[src/rtl/univ_shift_reg.sv]
// univ_shift_reg: WIDTH-bit universal register (hold / shift left / shift
// right / parallel load) with async active-low reset, sync clear and a
// saturating shift counter that pulses done when WIDTH shifts have occurred
// since the last load or clear.
// Optional build macro: USR_ROTATE_EN -- shifts rotate instead of taking the
// serial inputs.

// One register bit. Each bit gets its next value from its two neighbours,
// its own load bit, or itself.
module usr_bit_cell #(
    parameter logic RST_BIT = 1'b0
) (
    input  logic       clk,
    input  logic       rst_n,
    input  logic       clr,
    input  logic       en,
    input  logic [1:0] mode,
    input  logic       from_right,  // lower-order neighbour (shift left source)
    input  logic       from_left,   // higher-order neighbour (shift right source)
    input  logic       load_bit,
    output logic       q
);

    // Bit update: clear beats enable, enable gates the mode select.
    always_ff @(posedge clk or negedge rst_n) begin
        if (!rst_n) begin
            q <= RST_BIT;
        end else if (clr) begin
            q <= RST_BIT;
        end else if (en) begin
            case (mode)
                2'b01:   q <= from_right;
                2'b10:   q <= from_left;
                2'b11:   q <= load_bit;
                default: q <= q;
            endcase
        end
    end

endmodule

module univ_shift_reg #(
    parameter int               WIDTH   = 8,
    parameter logic [WIDTH-1:0] RST_VAL = '0
) (
    input  logic                       clk,
    input  logic                       rst_n,
    input  logic                       en,
    input  logic                       clr,
    input  logic [1:0]                 mode,
    input  logic                       sin_l,
    input  logic                       sin_r,
    input  logic [WIDTH-1:0]           d,
    output logic [WIDTH-1:0]           q,
    output logic                       so_l,
    output logic                       so_r,
    output logic [$clog2(WIDTH+1)-1:0] cnt,
    output logic                       done
);

    localparam int CW = $clog2(WIDTH+1);
    localparam logic [CW-1:0] CNT_FULL = CW'(WIDTH);
    localparam logic [CW-1:0] CNT_LAST = CW'(WIDTH - 1);

    if (WIDTH < 2) begin : g_width_chk
        $error("univ_shift_reg: WIDTH must be at least 2");
    end

    // Bits entering the ends of the register on a shift.
    logic lsb_feed;
    logic msb_feed;

`ifdef USR_ROTATE_EN
    assign lsb_feed = q[WIDTH-1];
    assign msb_feed = q[0];

    // Serial inputs are architecturally ignored when rotating.
    logic unused_sin;
    assign unused_sin = sin_l ^ sin_r;
`else
    assign lsb_feed = sin_r;
    assign msb_feed = sin_l;
`endif

    // Neighbour vectors: bit i shifts left from q[i-1], right from q[i+1].
    logic [WIDTH-1:0] from_right;
    logic [WIDTH-1:0] from_left;

    assign from_right = {q[WIDTH-2:0], lsb_feed};
    assign from_left  = {msb_feed, q[WIDTH-1:1]};

    for (genvar i = 0; i < WIDTH; i++) begin : g_bit
        usr_bit_cell #(
            .RST_BIT (RST_VAL[i])
        ) u_cell (
            .clk        (clk),
            .rst_n      (rst_n),
            .clr        (clr),
            .en         (en),
            .mode       (mode),
            .from_right (from_right[i]),
            .from_left  (from_left[i]),
            .load_bit   (d[i]),
            .q          (q[i])
        );
    end

    assign so_l = q[WIDTH-1];
    assign so_r = q[0];

    logic shift_op;
    assign shift_op = (mode == 2'b01) || (mode == 2'b10);

    // Shift counter: reset by load/clear, saturates at WIDTH; done pulses
    // only on the edge where the count first reaches WIDTH.
    always_ff @(posedge clk or negedge rst_n) begin
        if (!rst_n) begin
            cnt  <= '0;
            done <= 1'b0;
        end else begin
            done <= 1'b0;
            if (clr) begin
                cnt <= '0;
            end else if (en) begin
                if (mode == 2'b11) begin
                    cnt <= '0;
                end else if (shift_op) begin
                    if (cnt != CNT_FULL)
                        cnt <= cnt + CW'(1);
                    if (cnt == CNT_LAST)
                        done <= 1'b1;
                end
            end
        end
    end

endmodule
[config.mk]
export PLATFORM = ihp-sg13g2
export DESIGN_NAME = univ_shift_reg
export DESIGN_NICKNAME = d
export VERILOG_FILES = /design/src/rtl/univ_shift_reg.sv
export SDC_FILE = /design/constraint.sdc
export NUM_CORES = 1
export LEC_CHECK = 0
export ABC_CLOCK_PERIOD_IN_PS = 800
export BUFFER_PORTS_ARGS = -buffer_cell sg13g2_buf_2
export CORE_MARGIN = 20
export CORE_UTILIZATION = 40
export CTS_BUF_LIST = sg13g2_buf_4 sg13g2_buf_8
export CTS_CLUSTER_DIAMETER = 60
export DETAILED_ROUTE_END_ITERATION = 10
export GPL_TIMING_DRIVEN = 0
export MAX_ROUTING_LAYER = Metal4
export PLACE_DENSITY = 0.71
export SLEW_MARGIN = 20
export SYNTH_ARGS = -nofsm -noshare
export SYNTH_HDL_FRONTEND = slang
export SYNTH_SLANG_ARGS = --single-unit
[constraint.sdc]
create_clock -name clk -period 0.8 [get_ports clk]
set_input_delay 0.08 -clock clk [delete_from_list [all_inputs] [get_ports clk]]
set_output_delay 0.08 -clock clk [all_outputs]
set_load 0.01 [all_outputs]
==> results of run 1 <==
==> routing by layer <==
| metal | wire, um | vias to the layer above | track usage (%) |
|---|---|---|---|
| Metal4 | 93 | 0 | 0 |
| Metal5 | 0 | - | - |
| Metal3 | 1610 | 12 | 7.56 |
| Metal2 | 1820 | 380 | 12.9 |
| Metal1 | - | 449 | - |
==> flip-flops by register name, indices dropped and copies added, names as in the netlist <==
| signal | count |
|---|---|
| g_bit.u_cell.q | 8 |
| cnt | 4 |
| done | 1 |
==> Yosys cell counts (3+ instances only) <==
| cell | count | area share [%] |
|---|---|---|
| nand3_1 | 11 | 6.3 |
| inv_1 | 4 | 1.4 |
| buf_8 | 3 | 4.5 |
| nand2_1 | 3 | 1.4 |
| mux2_2 | 3 | 3.8 |
| nor2_1 | 10 | 4.6 |
| o21ai_1 | 16 | 9.1 |
| buf_1 | 10 | 4.6 |
| or3_1 | 6 | 4.8 |
| dfrbpq_1 | 13 | 40 |
| nor2b_1 | 8 | 4.6 |
| mux2_1 | 5 | 5.7 |
==> placed cells by master (no fill, tap or decap), drive strengths merged <==
cell type / count
inv: 5
or3: 8
nor2b: 8
nand2b: 1
nand2: 3
and4: 1
xor2: 1
a221oi: 2
buf: 59
nand3: 11
o21ai: 16
mux2: 8
dfrbpq: 13
nor4: 1
nor2: 10
or2: 1
==> power groups by stage <==
| stage | clock (mW) | sequential [mW] | combinational (mW) |
|---|---|---|---|
| final | 0.279 | 0.932 | 0.243 |
| after global routing | 0.318 | 0.933 | 0.267 |
| after CTS | 0.294 | 0.929 | 0.236 |
| after detailed placement | 0 | 0.942 | 0.229 |
| after global placement | 0 | 0.941 | 0.216 |
| after floorplan | 0 | 0.940 | 0.132 |
==> worst paths after layout <==
check | start | end | slack (ns) | cells past startpoint
max reg2reg | cnt[1] | cnt[3] | 0.05 | 3
max | cnt[1] | cnt[3] | 0.05 | 3
min | en | cnt[1] | 0.09 | 2
max in group asynchronous | rst_n | cnt[0] | 0.44 | 2
min in group asynchronous | rst_n | g_bit[6].u_cell.q | 0.24 | 2
min reg2reg | g_bit[0].u_cell.q | g_bit[0].u_cell.q | 0.32 | 2
==> timing repair <==
item,CTS,global route
resized for setup,5,6
pin swaps,2,1
hold buffers,0,0
setup buffers,2,0
endpoints found under the setup margin,10,10
==> logic make-up (layout without fill, tap and decap cells) <==
logic type | after synthesis | in the layout | share of synthesized area (%)
multiplexers | 8 | 8 | 9.49
XOR/XNOR | 1 | 1 | 0.914
AO/OA/AOI/OAI | 18 | 18 | 11.0
buffers and inverters | 19 | 64 | 12.2
flip-flops | 13 | 13 | 40.1
AND/OR/NAND/NOR | 44 | 44 | 26.3
==> critical path, cell delays in order, from the launching register on <==
cell and delay (ns):
dfrbpq_2 0.22, nand3_1 0.12, or2_2 0.16, a221oi_1 0.11
==> per-stage QoR <==
step / instances / worst slack (ns) / setup TNS, ns
floorplan: 103 / 0.0404 / 0
global placement: 133 / -0.0318 / -0.203
detailed placement: 142 / -0.404 / -3.77
CTS: 148 / 0.00597 / 0
global route: 148 / 0.00837 / 0
finish: 148 / 0.0533 / 0
==> final cells by class <==
| type | count | area share (%) |
|---|---|---|
| clock inverter | 1 | 0.268 |
| sequential | 13 | 31.5 |
| clock buffer | 3 | 2.14 |
| buffer | 15 | 8.47 |
| multi-input combinational | 71 | 37.2 |
| inverter | 4 | 1.07 |
| timing repair buffer | 41 | 19.4 |
==> results.md, run 1 <==
- Status: completed
- CTS tree: built
- Chip width: 103 um
- Multi-input logic area: roughly 760 sq um
- DRC viols: 0
- Pins over their fanout limit: 0
- Critical Path Sink Type: register
- Core region area: 0.00354 sq mm
- Vias/cell: 5.68
- Finished Core Util: 57.5%
- CTS Sinks: 13
- Placement Cell Area: around 0.0019 sq mm
- Layout overhead on the synthesized area: 28.1%
- Synth cell types: 20
- Pin count of the biggest net entering global routing: 9
- Setup violators final: 0
- GR Overflow Total: 0
- Internal power: 1.19 mW
- Drt pass-1 iters: 4
- Final Skew: 0.000906 ns
- WL final: approximately 3500 um
- Worst IR Drop VDD: slightly below 6000 uV
- Num CTS Buffers: 3
- Routed WL per cell: 23.8 um
- I/O pin total: 31
- Max-slew headroom: 90.7%
- Post-DRT Antenna Nets: 0
- Initial core utilization: 44.9%
- Worst-Skew Late Latency: 0.17 ns
- Overall die height: 103 um
- Seq/Total Area, Yosys: 40.1%
- Initial antenna violation count: 0
- Clock power frac: a little under a fifth
- Die area: around 0.011 sq mm
- H-tree levels: 1
- Register Area: 640 sq um
- Synth Warn #: 1
- Root buffer cell: buf_4
- Net Sw Frac: 18.1%
- Clk buf depth: 2
- Yosys reg bits: 13
- Crit Path Category: reg -> reg
- RSZ-0062 raised after global routing: no
- Vias: 841
- Global placer's final weighted congestion: 0.655
- Layout Nets: roughly 170
- Worst Tran Pin Value: between 0.2 and 0.25 ns
- Worst EP required: 0.84 ns
- Post-synth top flop: dfrbpq_1
- Leakage: 107 nW
- HP Class: in -> reg
- Row count: 15
- Power Total: 1.45 mW
- Share of cells above drive strength 1: 33.8%
- ANT cells: 0
- Max cap viols: 0
- GRT Total Usage: 6.88%
- Syn nets: between 100 and 150
- Synthesized area: 0.00159 sq mm
- First-pass GRT wire length: between 5000 and 6000 um
- Minimum clock period after layout: 0.747 ns
- Tap cells: 0
- Hpwl dp: 2820 um
- Avg Inst Size Synth: approximately 15 sq um
- Logic pwr share: 16.7%
- Arr. time, crit path: 0.79 ns
- Syn Inst Count: 103
- Critical-path maximum fanout: 6
- I/O Buffers: 30
- Min Hold Slack: about 0.090 ns
- Vias in the first global route: between 800 and 900
- # fillers: 200
- First DRT Iteration DRCs: between 80 and 90
- Tcrit/Tclk final: 93.3%
- Fmax: between 1 and 1.5 GHz
- NetSw: 0.263 mW
- Power density over the cells: 715 mW/mm^2
- Clock Pin Slew Worst Setup and Hold Paths: 0.05 ns
- Hold Vio Cnt, Final: 0
- Sequential Power Share: 64.1%
- Design area: ~0.002 sq mm
- Slew Viols, Final: 0
- Worst Setup Start Kind: register
(Power assumes the default switching activity.)
==> run 2, diff against run 1 <==
ABC_AREA = 1   (was default)
CORE_AREA = 20 20 83 86   (was default)
CORE_MARGIN = default   (was 20)
CORE_UTILIZATION = default   (was 40)
DIE_AREA = 0 0 103 106   (was default)
PLACE_DENSITY = 0.68   (was 0.71)
==> results.md, run 2 <==
- # fillers: 252 (+26%)
- CTS Sinks: 13 (unchanged)
- Top post-synthesis cells by count: nand2_1, inv_1, dfrbpq_1, o21ai_1, nand3_1
- Max cap viols: 0 (unchanged)
- Hold Vio Cnt, Final: 0 (unchanged)
- Layout overhead on the synthesized area: 29.3%
- Pin count of the biggest net entering global routing: 9 (unchanged)
- First DRT Iteration DRCs: 21 (-74%)
- Slew Viols, Final: 0 (unchanged)
- Global placer's final weighted congestion: 0.675 (+3.1%)
- Tap cells: 0 (unchanged)
- Share of cells above drive strength 1: 29.3% (-4.5 points)
- Synthesized area: 0.00144 sq mm (-9.0%)
- Hold buffer count at cts: 0 (unchanged)
- Max-slew headroom: 87.2% (-3.5 points)
- Die area: 0.0109 sq mm (+2.9%)
- Row count: 16 (+1)
- Synth top area share: 44.1% (+4.0 points)
- I/O pin total: 31 (unchanged)
- Post-DRT Antenna Nets: 0 (unchanged)
- Commonest non-fill, non-tap cell in the layout: nand2_1
- Minimum clock period after layout: 0.768 ns (+0.0216 ns)
- WL Metal4: 6 um (-94%)
- Seq/Total Area, Yosys: 44.1% (+4.0 points)
- Largest Register: g_bit.u_cell.q
- WL final: 3170 um (-10%)
- Non-Filler Instances: 164 (+11%)
- First-pass GRT wire length: 4920 um (-14%)
- Finished Core Util: 49.5% (-8.0 points)
- Placement Cell Area: 0.00175 sq mm (-9.3%)
- Pins over their fanout limit: 0 (unchanged)
- Power density over the cells: 737 mW/mm^2 (+3.1%)
- Initial antenna violation count: 0 (unchanged)
- Worst Setup Start Kind: register
- H-tree levels: 1 (unchanged)
- Design area: 0.00187 sq mm (-8.2%)
- Worst-Skew Late Latency: 0.17 ns (about the same)
- Setup violators final: 0 (unchanged)
- Vias: 804 (-4.4%)
- Min Hold Slack: 0.144 ns (+0.0541 ns)
- Synth cell types: 12 (-40%)
- Post-synth top flop: dfrbpq_1
- Hpwl dp: 2480 um (-12%)
- Reg2reg start: cnt[1]
- Metal3 WL post-DR: 1540 um (-4.3%)
- Hold Startpoint: clr
- Power Total: 1.38 mW (-5.4%)
- Vias/cell: 4.90 (-14%)
- Core region area: 0.00377 sq mm (+6.7%)
- Largest registers: g_bit.u_cell.q (8), cnt (4), done (1)
- GRT Total Usage: 5.71% (-1.2 points)
- Num CTS Buffers: 3 (unchanged)
- GR Overflow Total: 0 (unchanged)
- Layout Nets: 181 (+9.7%)
- Arr. time, crit path: 0.82 ns (+0.03 ns)
- Count leader, synth: nand2_1
- Multi-input logic area: 682 sq um (-9.8%)
- Clock Pin Slew Worst Setup and Hold Paths: 0.05 ns (about the same)
- Worst EP required: 0.85 ns (about the same)
- Worst IR Drop VDD: 7970 uV (+37%)
- Leakage: 123 nW (+14%)
- R2R setup slack: 0.03 ns (-0.02 ns)
- Overall die height: 106 um (+2.9%)
- Drt pass-1 iters: 4 (unchanged)
- Synth Warn #: 1 (unchanged)
- Max reg flops: 8 (unchanged)
- ANT cells: 0 (unchanged)
- Final Skew: 0.00221 ns (+0.00131 ns)
- Initial core utilization: 38.3% (-6.6 points)
- Crit Path Category: reg -> reg
- Syn Inst Count: 120 (+17%)
- HP Class: in -> reg
- Worst Tran Pin Value: 0.320 ns (+0.0872 ns)
- Critical Path Sink Type: register
- Yosys reg bits: 13 (unchanged)
- Tcrit/Tclk final: 96.0% (+2.7 points)
- Commonest cells after routing, fill and taps aside: nand2_1, buf_2, buf_1, inv_1, o21ai_1
- Synth top area cells: dfrbpq_1, nand2_1, o21ai_1
- Chip width: 103 um (unchanged)
- Syn nets: 136 (+14%)
- Critical-path maximum fanout: 6 (unchanged)
- CTS tree: built
- Avg Inst Size Synth: 12.0 sq um (-22%)
- Inst Count DP: 154 (+8.5%)
- Status: completed
- Fmax: 1.30 GHz (-2.8%)
- DRC viols: 0 (unchanged)
- Clk buf depth: 2 (unchanged)
- Routed WL per cell: 19.3 um (-19%)
- Register Area: 642 sq um (+0.28%)
- I/O Buffers: 30 (unchanged)
- Worst setup path start: cnt[1]
- Root buffer cell: buf_4
- DRT Metal2 WL: 1620 um (-11%)
- Yosys top cell by area: dfrbpq_1
- Vias in the first global route: 847 (-3.0%)
-- run 2: timing repair --
action                                  CTS  global route
endpoints found under the setup margin    2             6
gates resized for setup                   3             9
pin swaps                                 0             3
setup buffers                             0             6
-- run 2: final cells by class --
cell class / instances / area share (%)
plain buffers: 8 / 3.11
clock buffers: 3 / 2.33
clock inverters: 1 / 0.292
inverters: 15 / 4.66
multi-input cells: 84 / 36.5
flip-flops and latches: 13 / 34.4
repair buffers: 40 / 18.7
-- run 2: cell families after synthesis --
logic type	Yosys count	share of synthesized area [%]
compound gates	13	8.17
buf+inv	23	9.67
flops	13	44.1
simple gates	71	38.1
-- run 2: where the power goes --
group | switching, mW | total, mW | internal [mW]
clock | 0.137 | 0.279 | 0.142
combinational | 0.0964 | 0.171 | 0.0747
sequential | 0.0155 | 0.925 | 0.910
-- run 2: per-layer routing --
layer   share of wire (%)  up-vias  GRT usage, %
Metal1                  -      462             -
Metal2                 51      340          9.75
Metal3                 49        2          6.91
Metal4               0.19        0             0
Metal5                  0        -             -
-- run 2: worst paths after layout --
kind	end	cells past startpoint
setup / recovery	cnt[0]	6
hold / removal	g_bit[5].u_cell.q	4
setup reg to reg	cnt[0]	6
hold reg to reg	g_bit[0].u_cell.q	2
max in group asynchronous	cnt[0]	2
min in group asynchronous	cnt[1]	2
-- run 2: through the flow --
| step | setup WS [ns] | setup TNS (ns) |
|---|---|---|
| after floorplan | 0.0677 | 0 |
| after global placement | -0.0454 | -0.400 |
| after detailed placement | -0.131 | -1.25 |
| after CTS | 0.0109 | 0 |
| after global routing | -0.0143 | -0.0159 |
| final | 0.0317 | 0 |
-- run 2: critical path: stages, from the launching register on --
cell	delay (ns)
dfrbpq_2	0.21
nand2b_1	0.09
nor2_2	0.04
nand2_2	0.03
nand2_2	0.10
buf_1	0.10
o21ai_1	0.07
==> run 3, diff against run 2 <==
ABC_AREA = default   (was 1)
PLACE_DENSITY = 0.72   (was 0.68)
TNS_END_PERCENT = 20   (was default)
==> results.md, run 3 (synthesized netlist as in run 1, its figures left out) <==
- Vias in the first global route: 906 (+7.0%)
- ANT cells: 0 (unchanged)
- Num CTS Buffers: 3 (unchanged)
- Power Total: 1.48 mW (+7.3%)
- Max reg flops: 8 (unchanged)
- WL Metal4: 165 um (+2700%)
- Clock Pin Slew Worst Setup and Hold Paths: 0.05 ns (about the same)
- Inst Count DP: 142 (-7.8%)
- H-tree levels: 1 (unchanged)
- Minimum clock period after layout: 0.774 ns (+0.00607 ns)
- Initial antenna violation count: 0 (unchanged)
- Largest registers: g_bit.u_cell.q (8), cnt (4), done (1)
- Drt pass-1 iters: 4 (unchanged)
- GR Overflow Total: 0 (unchanged)
- Overall die height: 106 um (unchanged)
- Net Sw Frac: 18.9% (+0.84 points)
- Commonest non-fill, non-tap cell in the layout: buf_2
- Crit Path Category: reg -> reg
- RSZ-0062 raised after global routing: yes
- Layout Nets: 172 (-5.0%)
- Max-slew headroom: 89.9% (+2.6 points)
- Vias: 879 (+9.3%)
- Fin Setup TNS: 0 ns (unchanged)
- Power density over the cells: 704 mW/mm^2 (-4.4%)
- Pin count of the biggest net entering global routing: 9 (unchanged)
- Logic pwr share: 17.7% (+5.3 points)
- Worst-Skew Late Latency: 0.17 ns (about the same)
- Leakage: 116 nW (-5.5%)
- Internal power: 1.20 mW (+6.2%)
- Worst Setup Start Kind: register
- Arr. time, crit path: 0.82 ns (about the same)
- Worst hold path depth: 2 (-2)
- First-pass GRT wire length: 6130 um (+25%)
- DRC viols: 0 (unchanged)
- Design area: 0.00210 sq mm (+12%)
- I/O pin total: 31 (unchanged)
- Metal4 usage: 0.138% (+0.14 points)
- R2R setup slack: 0.03 ns (about the same)
- Setup WS pre-CTS: -0.452 ns (-0.320 ns)
- DRT Metal2 WL: 2020 um (+25%)
- Row count: 16 (unchanged)
- Fmax: 1.29 GHz (-0.78%)
- Metal3 WL post-DR: 1760 um (+14%)
- Worst IR Drop VDD: 4520 uV (-43%)
- # fillers: 228 (-9.5%)
- Share of cells above drive strength 1: 33.5% (+4.3 points)
- Final Skew: 0.000824 ns (-0.00139 ns)
- Grt Metal3 use: 7.83% (+0.92 points)
- Hold Vio Cnt, Final: 0 (unchanged)
- Die area: 0.0109 sq mm (unchanged)
- Chip width: 103 um (unchanged)
- Pins over their fanout limit: 0 (unchanged)
- Root buffer cell: buf_4
- WL final: 3950 um (+25%)
- Tap cells: 0 (unchanged)
- Worst Tran Pin Value: 0.254 ns (-0.0657 ns)
- Largest Register: g_bit.u_cell.q
- Critical-path maximum fanout: 3 (-3)
- Sequential Power Share: 62.9% (-4.4 points)
- Layout overhead on the synthesized area: 32.0%
- Core region area: 0.00377 sq mm (unchanged)
- Post-DRT Antenna Nets: 0 (unchanged)
- CTS Sinks: 13 (unchanged)
- Clock power frac: 19.4% (-0.9 points)
- Non-Filler Instances: 155 (-5.5%)
- Worst Reg2Reg Path Length in Cells: 3 (-3)
- Global placer's final weighted congestion: 0.654 (-3.1%)
- Routed WL per cell: 25.5 um (+32%)
- Critical Path Sink Type: register
- Worst EP required: 0.84 ns (about the same)
- GRT Total Usage: 7.19% (+1.5 points)
- Commonest cells after routing, fill and taps aside: buf_2, buf_1, o21ai_1, nand3_1
- Slew Viols, Final: 0 (unchanged)
- Final WS setup: 0.0256 ns (-0.00607 ns)
- Initial core utilization: 42.1% (+3.8 points)
- Vias/cell: 5.67 (+16%)
- Tcrit/Tclk final: 96.8% (+0.76 points)
- HP Class: in -> reg
- Hpwl dp: 3030 um (+22%)
- Placement Cell Area: 0.00193 sq mm (+10%)
- CTS tree: built
- I/O Buffers: 30 (unchanged)
- NetSw: 0.280 mW (+12%)
- Setup violators final: 0 (unchanged)
- Hold buffer count at cts: 0 (unchanged)
- Max cap viols: 0 (unchanged)
- Finished Core Util: 55.5% (+6.1 points)
- Clk buf depth: 2 (unchanged)
- GRT Max-Usage Layer: Metal2
- Min Hold Slack: 0.110 ns (-0.0339 ns)
- First DRT Iteration DRCs: 83 (+300%)
- Status: completed
- GR Util Metal2: 13.3% (+3.6 points)
## run 3: area by class of cell
| cell class | instances | area (sq um) | area share, % |
|---|---|---|---|
| flip-flops and latches | 13 | 642 | 30.6 |
| inverters | 4 | 21.8 | 1.04 |
| clock inverters | 1 | 5.44 | 0.260 |
| repair buffers | 48 | 450 | 21.5 |
| multi-input cells | 71 | 760 | 36.3 |
| clock buffers | 3 | 43.5 | 2.08 |
| plain buffers | 15 | 172 | 8.23 |
## run 3: metal layers
metal   part of all wire, %  vias up
Metal1                    -      464
Metal2                   51      382
Metal3                   45       33
Metal4                  4.2        0
Metal5                    0        -
## run 3: critical path: stages, from the launching register on
cell	delay (ns)
dfrbpq_2	0.21
nand3_1	0.14
or2_2	0.17
a221oi_1	0.13
## run 3: power groups by stage
stage | Combinational, mW | Sequential (mW) | Clock [mW]
2_1_floorplan | 0.132 | 0.940 | 0
3_3_place_gp | 0.217 | 0.941 | 0
3_5_place_dp | 0.233 | 0.943 | 0
4_1_cts | 0.246 | 0.932 | 0.294
5_1_grt | 0.282 | 0.931 | 0.318
6_report | 0.261 | 0.929 | 0.287
## run 3: path summary, 6_finish.rpt
kind,startpoint,end
worst max-delay path,cnt[2],cnt[3]
worst min-delay path,en,cnt[1]
worst max register to register,cnt[2],cnt[3]
worst min register to register,g_bit[4].u_cell.q,g_bit[4].u_cell.q
max in group asynchronous,rst_n,g_bit[5].u_cell.q
min in group asynchronous,rst_n,cnt[2]
## run 3: repair_timing
| item | in CTS | in global routing |
|---|---|---|
| resized for setup | 9 | 5 |
| pin swaps | 2 | 5 |
| setup buffers | 2 | 7 |
| setup endpoints to repair | 12 | 6 |
